--- src/rtl/uart_pkg.sv ---
// uart_pkg: shared UART constants, arbiter defaults and arbiter FSM encoding
package uart_pkg;
    localparam int N_REQ_DEF = 4;
    localparam int DATA_BITS_DEF = 8;
    localparam int UART_CLKS_PER_BIT = 868;
    localparam int UART_STOP_BITS = 1;
    typedef enum logic [1:0] {IDLE, SEND, DRAIN, HOLD} arb_state_t;
endpackage

--- src/rtl/rr_pick.sv ---
// rr_pick: combinational round-robin picker, one-hot winner searching upward from ptr
module rr_pick
    import uart_pkg::*;
#(
    parameter int N = N_REQ_DEF,
    parameter int PW = $clog2(N)
) (
    input  logic [N-1:0]  req,
    input  logic [PW-1:0] ptr,
    output logic [N-1:0]  win
);
    logic [PW-1:0] idx;
    // walk from lowest to highest priority so the nearest request to ptr overrides
    always_comb begin
        win = '0;
        idx = '0;
        for (int k = N - 1; k >= 0; k--) begin
            idx = PW'((int'(ptr) + k) % N);
            if (req[idx]) begin
                win = '0;
                win[idx] = 1'b1;
            end
        end
    end
endmodule

--- src/rtl/uart_tx_arb.sv ---
// uart_tx_arb: round-robin arbiter feeding one uart_tx, with packet locking
// and an idle-timeout that releases a stalled lock.
module uart_tx_arb
    import uart_pkg::*;
#(
    parameter int N_REQ = N_REQ_DEF,
    parameter int DATA_BITS = DATA_BITS_DEF,
    parameter int HOLD_TIMEOUT = 65535
) (
    input  logic                       clk,
    input  logic                       rst,
    input  logic [N_REQ-1:0]           req_valid,
    input  logic [N_REQ*DATA_BITS-1:0] req_data,
    input  logic [N_REQ-1:0]           req_last,
    output logic [N_REQ-1:0]           req_ready,
    output logic [N_REQ-1:0]           grant,
    output logic                       tx_valid,
    output logic [DATA_BITS-1:0]       tx_data,
    input  logic                       tx_ready,
    output logic                       lock_abort
);
    localparam int PW = $clog2(N_REQ);

    arb_state_t state;
    logic [PW-1:0] ptr, own, win_idx, next_ptr;
    logic [N_REQ-1:0] win, sel_oh;
    logic [DATA_BITS-1:0] sel_data;
    logic [15:0] hold_cnt;
    logic release_flag, own_valid, load, timeout;

    rr_pick #(.N(N_REQ), .PW(PW)) u_pick (
        .req(req_valid),
        .ptr(ptr),
        .win(win)
    );

    // in HOLD the locked owner is the only candidate
    always_comb begin
        sel_oh = state == HOLD ? grant : win;
        win_idx = '0;
        sel_data = '0;
        for (int i = 0; i < N_REQ; i++) begin
            if (win[i]) win_idx = PW'(i);
            if (sel_oh[i]) sel_data = req_data[i*DATA_BITS +: DATA_BITS];
        end
    end

    assign own_valid = |(req_valid & grant);
    assign load = tx_ready && (state == IDLE ? |req_valid : state == HOLD && own_valid);
    assign timeout = state == HOLD && !own_valid && hold_cnt == 16'(HOLD_TIMEOUT - 1);
    assign next_ptr = own == PW'(N_REQ - 1) ? '0 : own + 1'b1;

    always_ff @(posedge clk) begin
        if (rst) begin
            state <= IDLE;
            ptr <= '0;
            own <= '0;
            hold_cnt <= '0;
            release_flag <= 1'b0;
            grant <= '0;
            req_ready <= '0;
            tx_valid <= 1'b0;
            tx_data <= '0;
            lock_abort <= 1'b0;
        end else begin
            req_ready <= '0;
            lock_abort <= 1'b0;
            case (state)
                IDLE, HOLD: begin
                    if (load) begin
                        req_ready <= sel_oh;
                        grant <= sel_oh;
                        if (state == IDLE) own <= win_idx;
                        tx_data <= sel_data;
                        release_flag <= |(req_last & sel_oh);
                        tx_valid <= 1'b1;
                        state <= SEND;
                    end else if (timeout) begin
                        lock_abort <= 1'b1;
                        grant <= '0;
                        ptr <= next_ptr;
                        state <= IDLE;
                    end else if (state == HOLD && !own_valid) begin
                        hold_cnt <= hold_cnt + 1'b1;
                    end
                end
                SEND: begin
                    if (!tx_ready) begin
                        tx_valid <= 1'b0;
                        state <= DRAIN;
                    end
                end
                DRAIN: begin
                    if (tx_ready && release_flag) begin
                        grant <= '0;
                        ptr <= next_ptr;
                        state <= IDLE;
                    end else if (tx_ready) begin
                        hold_cnt <= '0;
                        state <= HOLD;
                    end
                end
                default: state <= IDLE;
            endcase
        end
    end
endmodule

--- config.mk ---
export PLATFORM = asap7
export DESIGN_NAME = uart_tx_arb
export DESIGN_NICKNAME = d
export VERILOG_FILES = /design/src/rtl/uart_pkg.sv /design/src/rtl/rr_pick.sv /design/src/rtl/uart_tx_arb.sv
export SDC_FILE = /design/constraint.sdc
export NUM_CORES = 1
export LEC_CHECK = 0
export CAP_MARGIN = 20
export CORE_MARGIN = 1
export CORE_UTILIZATION = 45
export CORNER = WC
export CTS_CLUSTER_SIZE = 12
export DETAILED_ROUTE_END_ITERATION = 6
export DONT_BUFFER_PORTS = 1
export PLACE_DENSITY = 0.73
export SLEW_MARGIN = 40
export SYNTH_ARGS = -nofsm -noshare
export SYNTH_HDL_FRONTEND = slang
export SYNTH_SLANG_ARGS = --single-unit
--- constraint.sdc ---
# times in ps, capacitances in fF
create_clock -name clk -period 570 [get_ports clk]
set_clock_uncertainty 15 [all_clocks]
set_input_delay 57 -clock clk [delete_from_list [all_inputs] [get_ports clk]]
set_output_delay 57 -clock clk [all_outputs]
set_load 0.5 [all_outputs]
Word-level counts from Yosys, hierarchy flattened:

Index checks and enable logic that the tools add are counted.

* bits of input ports: 43
* output and inout bits: 18
* logic and storage cells: 123
* register bits: 41

* add/subtract/negate cells: 5
* magnitude comparators: 8
* bitwise operators: 4
* reduce and logical (&&, ||, !) cells: 26
* multiplexer cells: 54
* equal/unequal tests: 16

Operators by type and width (count)
* two-way mux 16 bit: 5
* two-way mux 4 bit: 8
* two-way mux 8 bit: 4
* case mux 16 bit (2 select lines): 1
* two-way mux 2 bit: 11
* inequality test 2 bit, second input constant: 9
* adder 16 x 1 -> 16 bit, second input constant: 1
* == test 16 bit, second input constant: 1
* two-way mux 1 bit: 13
* less-than comparator 2 x 3 -> 1 bit, second input constant: 4
* AND reduction 3 bit: 4
* OR reduction 4 bit: 3
* logical AND 1 bit: 9
* AND 4 bit: 2
* binary-select mux 1 bit (select 2 bit): 4
* demux 1 bit (select 2 bit): 4
* >= comparator 2 x 1 -> 1 bit, second input constant: 4
* case mux 4 bit (2 select lines): 1
* == test 2 bit, second input constant: 3
* inequality test 3 bit, second input constant: 2
* case mux 2 bit (3 select lines): 1
* AND reduction 6 bit: 1
* OR reduction 3 bit: 2
* adder 2 x 1 -> 2 bit, second input constant: 2
* other kinds (11): 14

Longest topological paths before layout:

Gate-level depths: netlist of the first run.

* depth in word-level cells: 14
* mapped depth: 10
* mapped depth without buffers: 7

Modules after synthesis:

A second synthesis of the first run with hierarchy kept.

* cells, all modules: 295
* area, all modules: 35.852 um^2

By module, submodules not included
* uart_tx_arb: cells each 271, sequential area each 11.956 um^2, times used 1, area an instance 33.534 um^2
* rr_pick: cells each 24, sequential area each 0.000 um^2, times used 1, area an instance 2.318 um^2

Worst setup path before layout of the first run:

OpenSTA, ideal clock, no wires.

* kind: flip-flop to flip-flop
* start point: register hold_cnt[6]
* end point: register ptr[0]
* stages on the path, launching flop included: 10
* data arrival time: 477.9 ps
* slack: 49.8 ps
* cells stage by stage: DFFHQNx1 > OR2x6 > OR3x1 > OR4x1 > OR3x1 > AO21x1 > BUFx3 > NAND2x1 > OA211x2 > BUFx3

* longest elaborated chain between the ends: 4

Ends and longest elaborated chain
* from (decl): RTL line uart_tx_arb.sv:28 `logic [15:0] hold_cnt;`
* from (signal assigned): RTL line uart_tx_arb.sv:84 `hold_cnt <= hold_cnt + 1'b1;`
* == test 16 bit: RTL line uart_tx_arb.sv:50 `assign timeout = state == HOLD && !own_valid && hold_cnt == 16'(HOLD_TIMEOUT - 1);`
* logical AND 1 bit: RTL line uart_tx_arb.sv:50
* inequality test 2 bit (no line)
* AND reduction 4 bit (no line)
* to (signal assigned): RTL line uart_tx_arb.sv:81 `ptr <= next_ptr;`
* to (signal assigned): RTL line uart_tx_arb.sv:96 `ptr <= next_ptr;`
* to (decl): RTL line uart_tx_arb.sv:25 `logic [PW-1:0] ptr, own, win_idx, next_ptr;`

No other way between the ends.
A chain may end at the register's enable or synchronous reset.

Worst setup path after layout of the first run:

* start point: register hold_cnt[6]
* end point: register hold_cnt[6]

* longest elaborated chain between the ends: 5

Ends and longest elaborated chain
* adder 16 x 1 -> 16 bit: RTL line uart_tx_arb.sv:84
* two-way mux 16 bit: RTL line uart_tx_arb.sv:83 `end else if (state == HOLD && !own_valid) begin`
* two-way mux 16 bit: RTL line uart_tx_arb.sv:78 `end else if (timeout) begin`
* two-way mux 16 bit: RTL line uart_tx_arb.sv:70 `if (load) begin`
* case mux 16 bit (2 select lines): RTL line uart_tx_arb.sv:68 `case (state)`

Parallel ways exist; a longest one is shown, timed or not. The select of a mux whose other input is x is not followed.

==> out/metrics.yaml, run 1 <==
first_pass_iters: 4
cpMostUsedCell: "OR3x1"
status: "complete, no violations"
antenna_left: 0
timing.rr.end: "hold_cnt[6]"
start_util_pct: 46.9
clock_latency_ps: 82
grt_util_all_layers_pct: 6.72
cp-startpoint: "hold_cnt[6]"
synth_sequential_area_ratio_pct: 33.1
cp-start-kind: "register"
grt_pass1_wl_um: 1070
rsz0062_at_grt: "no"
worstSetupEndpointType: "register"
gr-total-overflow: 0
drt-m2-wl_um: 246
clk_pin_slew_ps: 62
fin_ws_ps: 38.6
cp.depth: 7
hold_depth: 3
syn_area_sq_um: 36.1
cp_top_family: "simple AND/OR/NAND/NOR gates"
fp.coreArea_sq_um: 77.0
m4WireLength_um: 74
drt-initial-drc-count: 72
route.detailed.drc: 0
wire_per_inst_um: 1.99
layout-drive-gt1-share_pct: 29.1
setup-tns-final_ps: 0
r2r_start: "hold_cnt[6]"
vias_per_cell: 7.59
place_ws_ps: 46.5
avgSynthCellArea_sq_um: 0.122
drt_wl_total_um: 687
pwr-share-clk_pct: 23.4
hold_class: "input pin to register"
ys_warn_count: 1
reg2reg_slack_ps: 39
vias: 2626
reg2regPathDepth: 7
yosys.cell_types.count: 34
period_needed_ps: 531
p_seq_share_pct: 52.0
clock_sinks: 41
post-route-period-util_pct: 93.2
p_switching_mw: 0.0442
place_congestion: 0.537
comb_power_share_pct: 24.7
crit_chain: "OR2x6 > OR3x1 > OR4x1 > NOR3x1 > OR3x1 > XOR2x2 > AND2x2"
crit_path_max_fanout: 12
cts_max_level: 2
pin_count: 61
cp_slowest_cell: "DFFHQNx1"
dieWidth_um: 11.0
switching_share_pct: 29.2
p_leak_nw: 412
portBuffers: 0
tightest_slew_ps: 151
final_nets: 325
diodes: 0
cp.required_ps: 619
post_cts_resized: 0
slew_violations: 0
ys_ff_latch: 41
cts_tree: "built"
slowest_delay_ps: 111
area_delta_synth_final_pct: 1.33
cp_data_arrival_time_ps: 581
hpwl_um: 519
cp.buffers_inverters: 0
power_density_nw_per_um2: 4130
wl_m3_um: 320
power.internal_mw: 0.106
cts_root_buf: "BUFx2"
numCtsBuffers: 5
die_h_um: 11.0
fmaxAchievable_mhz: 1880
slew_headroom_pct: 52.7
syn-num-nets: 340
die_area_sq_um: 120
synthCells: 297
grt_pass1_vias: 2376
setup_violations: 0
rows: 32
cp-endpoint: "hold_cnt[6]"
grt_max_degree: 19
vdd_drop_max_uv: 1280
clockBufferDepth: 2
path_class: "register to register"
finalHoldViolations: 0
drv_cap: 0
-- sequential cells by signal (all words and copies together) (netlist names) --
signal / flops
hold_cnt: 16
tx_data: 8
grant: 4
req_ready: 4
own: 2
ptr: 2
state: 2
lock_abort: 1
release_flag: 1
tx_valid: 1
-- per-layer routing --
layer  up-vias  track usage (%)  part of all wire (%)
M7           -                0                     0
M6           0                0                     0
M5           0             3.62                   6.6
M4          45             2.89                    11
M3         204             12.6                    47
M2        1369             13.9                    36
M1        1008                -                     -
-- repair_timing --
| item | 4_1_cts | 5_1_grt |
|---|---|---|
| hold buffers | 3 | 6 |
| setup buffers | 0 | 0 |
| endpoints found under the hold margin | 13 | 6 |
-- power groups by stage --
stage | Combinational, mW | Sequential, mW | Clock, mW
finish | 0.0373 | 0.0785 | 0.0353
global route | 0.0390 | 0.0789 | 0.0372
CTS | 0.0366 | 0.0785 | 0.0355
detailed placement | 0.0358 | 0.0814 | 0
global placement | 0.0354 | 0.0813 | 0
floorplan | 0.0388 | 0.0803 | 0
-- how the worst min path moves through the flow --
stage,from,end,slack (ps)
floorplan,rst,hold_cnt[0],76
global placement,rst,hold_cnt[0],36
detailed placement,rst,hold_cnt[0],36
CTS,req_data[26],tx_data[2],2
global route,req_valid[2],own[1],0.02
finish,rst,tx_valid,7
-- synth_stat cells (all sizes together) --
library cell  instances  area (sq um)
NOR3                  1         0.160
OR2                   5         0.642
AOI21                 2         0.233
BUF                  35          3.02
OAI22                 1         0.146
AO21                 22          1.92
OA21                  3         0.306
AO22                  3         0.394
OA211                28          3.27
OR4                   3         0.306
NOR2                  7         0.671
AND3                 15          1.33
AO222                 1         0.175
AND4                  3         0.335
AOI211                2         0.350
INV                  36          1.57
OR5                   1         0.117
XOR2                  3         0.481
AND2                 15          1.31
AO32                  8         0.933
AO221                12          1.79
OAI21                10          1.17
NAND2                20          1.75
OR3                  20          1.75
DFFHQN               41          12.0
-- cells in the final DEF, fill, tap and decap left out, types with 6 or more instances in the layout --
cell | synthesis | final
AO21x1 | 22 | 22
AND2x2 | 15 | 15
OR3x1 | 20 | 20
AND3x1 | 14 | 14
INVx1 | 36 | 36
OAI21x1 | 10 | 10
AO32x1 | 8 | 8
NAND2x1 | 20 | 20
DFFHQNx1 | 41 | 41
AO221x1 | 9 | 9
BUFx2 | 17 | 15
OA211x2 | 28 | 28
NOR2x1 | 6 | 6
-- through the flow --
step / utilization (%) / cells / total power [mW] / area [sq um] / hold WS (ps)
2_1_floorplan: - / 297 / 0.119 / 36.1 / 76.0
3_3_place_gp: 45.6 / 328 / 0.117 / 35.1 / 36.1
3_5_place_dp: 45.8 / 330 / 0.117 / 35.3 / 36.4
4_1_cts: 46.9 / 340 / 0.151 / 36.1 / 1.65
5_1_grt: 47.5 / 346 / 0.155 / 36.6 / 0.0187
6_report: 47.5 / 346 / 0.151 / 36.6 / 6.75
-- area by class of cell --
cell class	instances	area, sq um
fillers	397	40.4
multi-input cells	185	19.5
flip-flops and latches	41	12.0
well taps	64	1.87
inverters	36	1.57
repair buffers	13	0.991
clock buffers	6	0.569
clock inverters	1	0.0729
-- worst register-to-register path, stage delays in order, from the launching register on --
cell and delay, ps:
DFFHQNx1 111, OR2x6 57, OR3x1 52, OR4x1 69
NOR3x1 35, OR3x1 91, XOR2x2 60, AND2x2 29
-- logic make-up after synthesis --
logic type      after synthesis  share of synthesized area, %
compound gates               92                          29.6
simple gates                 90                          23.2
buf+inv                      71                          12.7
flops                        41                          33.1
xor+xnor                      3                          1.33
Note: power is estimated with default switching activity, not from simulation.
==> inputs of run 2 (changes only) <==
--- a/config.mk
+++ b/config.mk
@@ -13,6 +13,7 @@
 export DETAILED_ROUTE_END_ITERATION = 6
 export DONT_BUFFER_PORTS = 1
 export PLACE_DENSITY = 0.73
+export REMOVE_ABC_BUFFERS = 1
 export SLEW_MARGIN = 40
 export SYNTH_ARGS = -nofsm -noshare
 export SYNTH_HDL_FRONTEND = slang
==> run 2 against run 1 <==
Effect of this change: register-to-register slack about the same; routed wire length decreased by 3.5%; design area decreased by 1.9%; maximum frequency about the same; core utilization decreased by 0.89 points; largest cell class unchanged.
==> out/metrics.yaml, run 2 (synthesized netlist as in run 1, its figures left out) <==
status: "complete, no violations"
pin_count: 61  # unchanged
rsz0062_at_grt: "no"
setup-tns-final_ps: 0  # unchanged
holdBufCountCts: 3  # unchanged
top_register: "hold_cnt"
die_h_um: 11.0  # unchanged
multiInputGateArea_sq_um: 19.5  # unchanged
dieWidth_um: 11.0  # unchanged
top_regs: "hold_cnt: 16 flops, tx_data: 8 flops"
grt_pass1_vias: 2361  # -0.63%
final_nets: 317  # -2.5%
layout-drive-gt1-share_pct: 27.4  # -1.7 points
start_util_pct: 46.9  # unchanged
numCtsBuffers: 5  # unchanged
clock_sinks: 41  # unchanged
cp.required_ps: 620  # about the same
first_pass_iters: 4  # unchanged
path_class: "register to register"
post-route-period-util_pct: 93.2  # about the same
setup_violations: 0  # unchanged
post-route-cell-area_sq_um: 35.9  # -1.9%
rows: 32  # unchanged
vias_per_cell: 7.49  # -1.3%
cp-start-kind: "register"
fillCellCount: 394  # -0.76%
fp.coreArea_sq_um: 77.0  # unchanged
grt_util_all_layers_pct: 6.67  # -0.053 points
seqCellArea_sq_um: 12.0  # unchanged
diodes: 0  # unchanged
finalHoldViolations: 0  # unchanged
final_common_cell: "DFFHQNx1"
tightest_slew_ps: 156  # +4.89 ps
wire_per_inst_um: 1.96  # -1.2%
clk_pin_slew_ps: 53  # -9 ps
vias: 2532  # -3.6%
portBuffers: 0  # unchanged
drt-initial-drc-count: 140  # +94%
route.detailed.drc: 0  # unchanged
hold_class: "input pin to register"
hpwl_um: 497  # -4.3%
post_cts_resized: 0  # unchanged
antenna_left: 0  # unchanged
grt_max_degree: 23  # +4
drv_cap: 0  # unchanged
gr-total-overflow: 0  # unchanged
cts_max_level: 2  # unchanged
dpl_cell_area_sq_um: 35.1  # -0.45%
clock_latency_ps: 79  # -2 ps
cts_root_buf: "BUFx2"
power_density_nw_per_um2: 4060  # -1.8%
worstSetupEndpointType: "register"
cp_data_arrival_time_ps: 582  # about the same
grt_pass1_wl_um: 1060  # -1.1%
fmaxAchievable_mhz: 1880  # about the same
largest_register_ffs: 16  # unchanged
layout_common_cells: "41 x DFFHQNx1, 35 x INVx1, 28 x OA211x2"
vdd_drop_max_uv: 979  # -24%
drt_wl_total_um: 663  # -3.5%
die_area_sq_um: 120  # unchanged
crit_path_max_fanout: 12  # unchanged
period_needed_ps: 531  # -0.375 ps
p_leak_nw: 401  # -2.6%
clockBufferDepth: 2  # unchanged
place_congestion: 0.568  # +5.7%
postCtsSetupBuffers: 0  # unchanged
slew_headroom_pct: 51.1  # -1.5 points
slew_violations: 0  # unchanged
cts_tree: "built"
area_delta_synth_final_pct: -0.567
[run 2: critical path, cell delays in order (launching register included)]
cell	delay (ps)
DFFHQNx1	111
OR2x6	56
OR3x1	50
OR4x1	69
NOR3x1	34
OR3x1	92
XOR2x2	59
AND2x2	29
[run 2: final cells by class]
class	instances	share of cell area, %
inverter	36	4.43
tap	64	5.20
sequential	41	33.3
multi-input combinational	185	54.4
timing repair buffer	5	1.06
clock buffer	7	1.54
[run 2: stage by stage]
step	worst slack (ps)	instances	power [mW]	util (%)	hold WS [ps]
after floorplan	67.8	262	0.113	-	35.0
after global placement	51.7	328	0.117	45.6	36.6
after detailed placement	44.8	328	0.117	45.6	37.1
after CTS	40.8	338	0.146	46.6	6.16
after global routing	25.4	338	0.150	46.6	2.22
final	38.9	338	0.146	46.6	7.36
[run 2: routing by layer]
metal / GRT usage, % / vias to the layer above / share of wire [%] / routed length, um
M1: - / 992 / - / -
M2: 15.2 / 1305 / 39 / 261
M3: 11.2 / 180 / 42 / 279
M4: 2.79 / 55 / 10 / 66
M5: 3.90 / 0 / 8.3 / 55
M6: 0 / 0 / 0 / 0
M7: 0 / - / 0 / 0
[run 2: path summary, 6_finish.rpt]
kind         slack (ps)  cells past startpoint     endpoint    startpoint
max                  39                      7  hold_cnt[6]   hold_cnt[6]
max reg2reg          39                      7  hold_cnt[6]   hold_cnt[6]
min                   7                      2   tx_data[3]  req_data[27]
min reg2reg          85                      2  hold_cnt[3]   hold_cnt[3]
[run 2: power by group]
| part | switching (mW) | internal, mW |
|---|---|---|
| combinational | 0.0177 | 0.0184 |
| clock | 0.0199 | 0.0108 |
| sequential | 0.00431 | 0.0740 |
| total | 0.0419 | 0.103 |
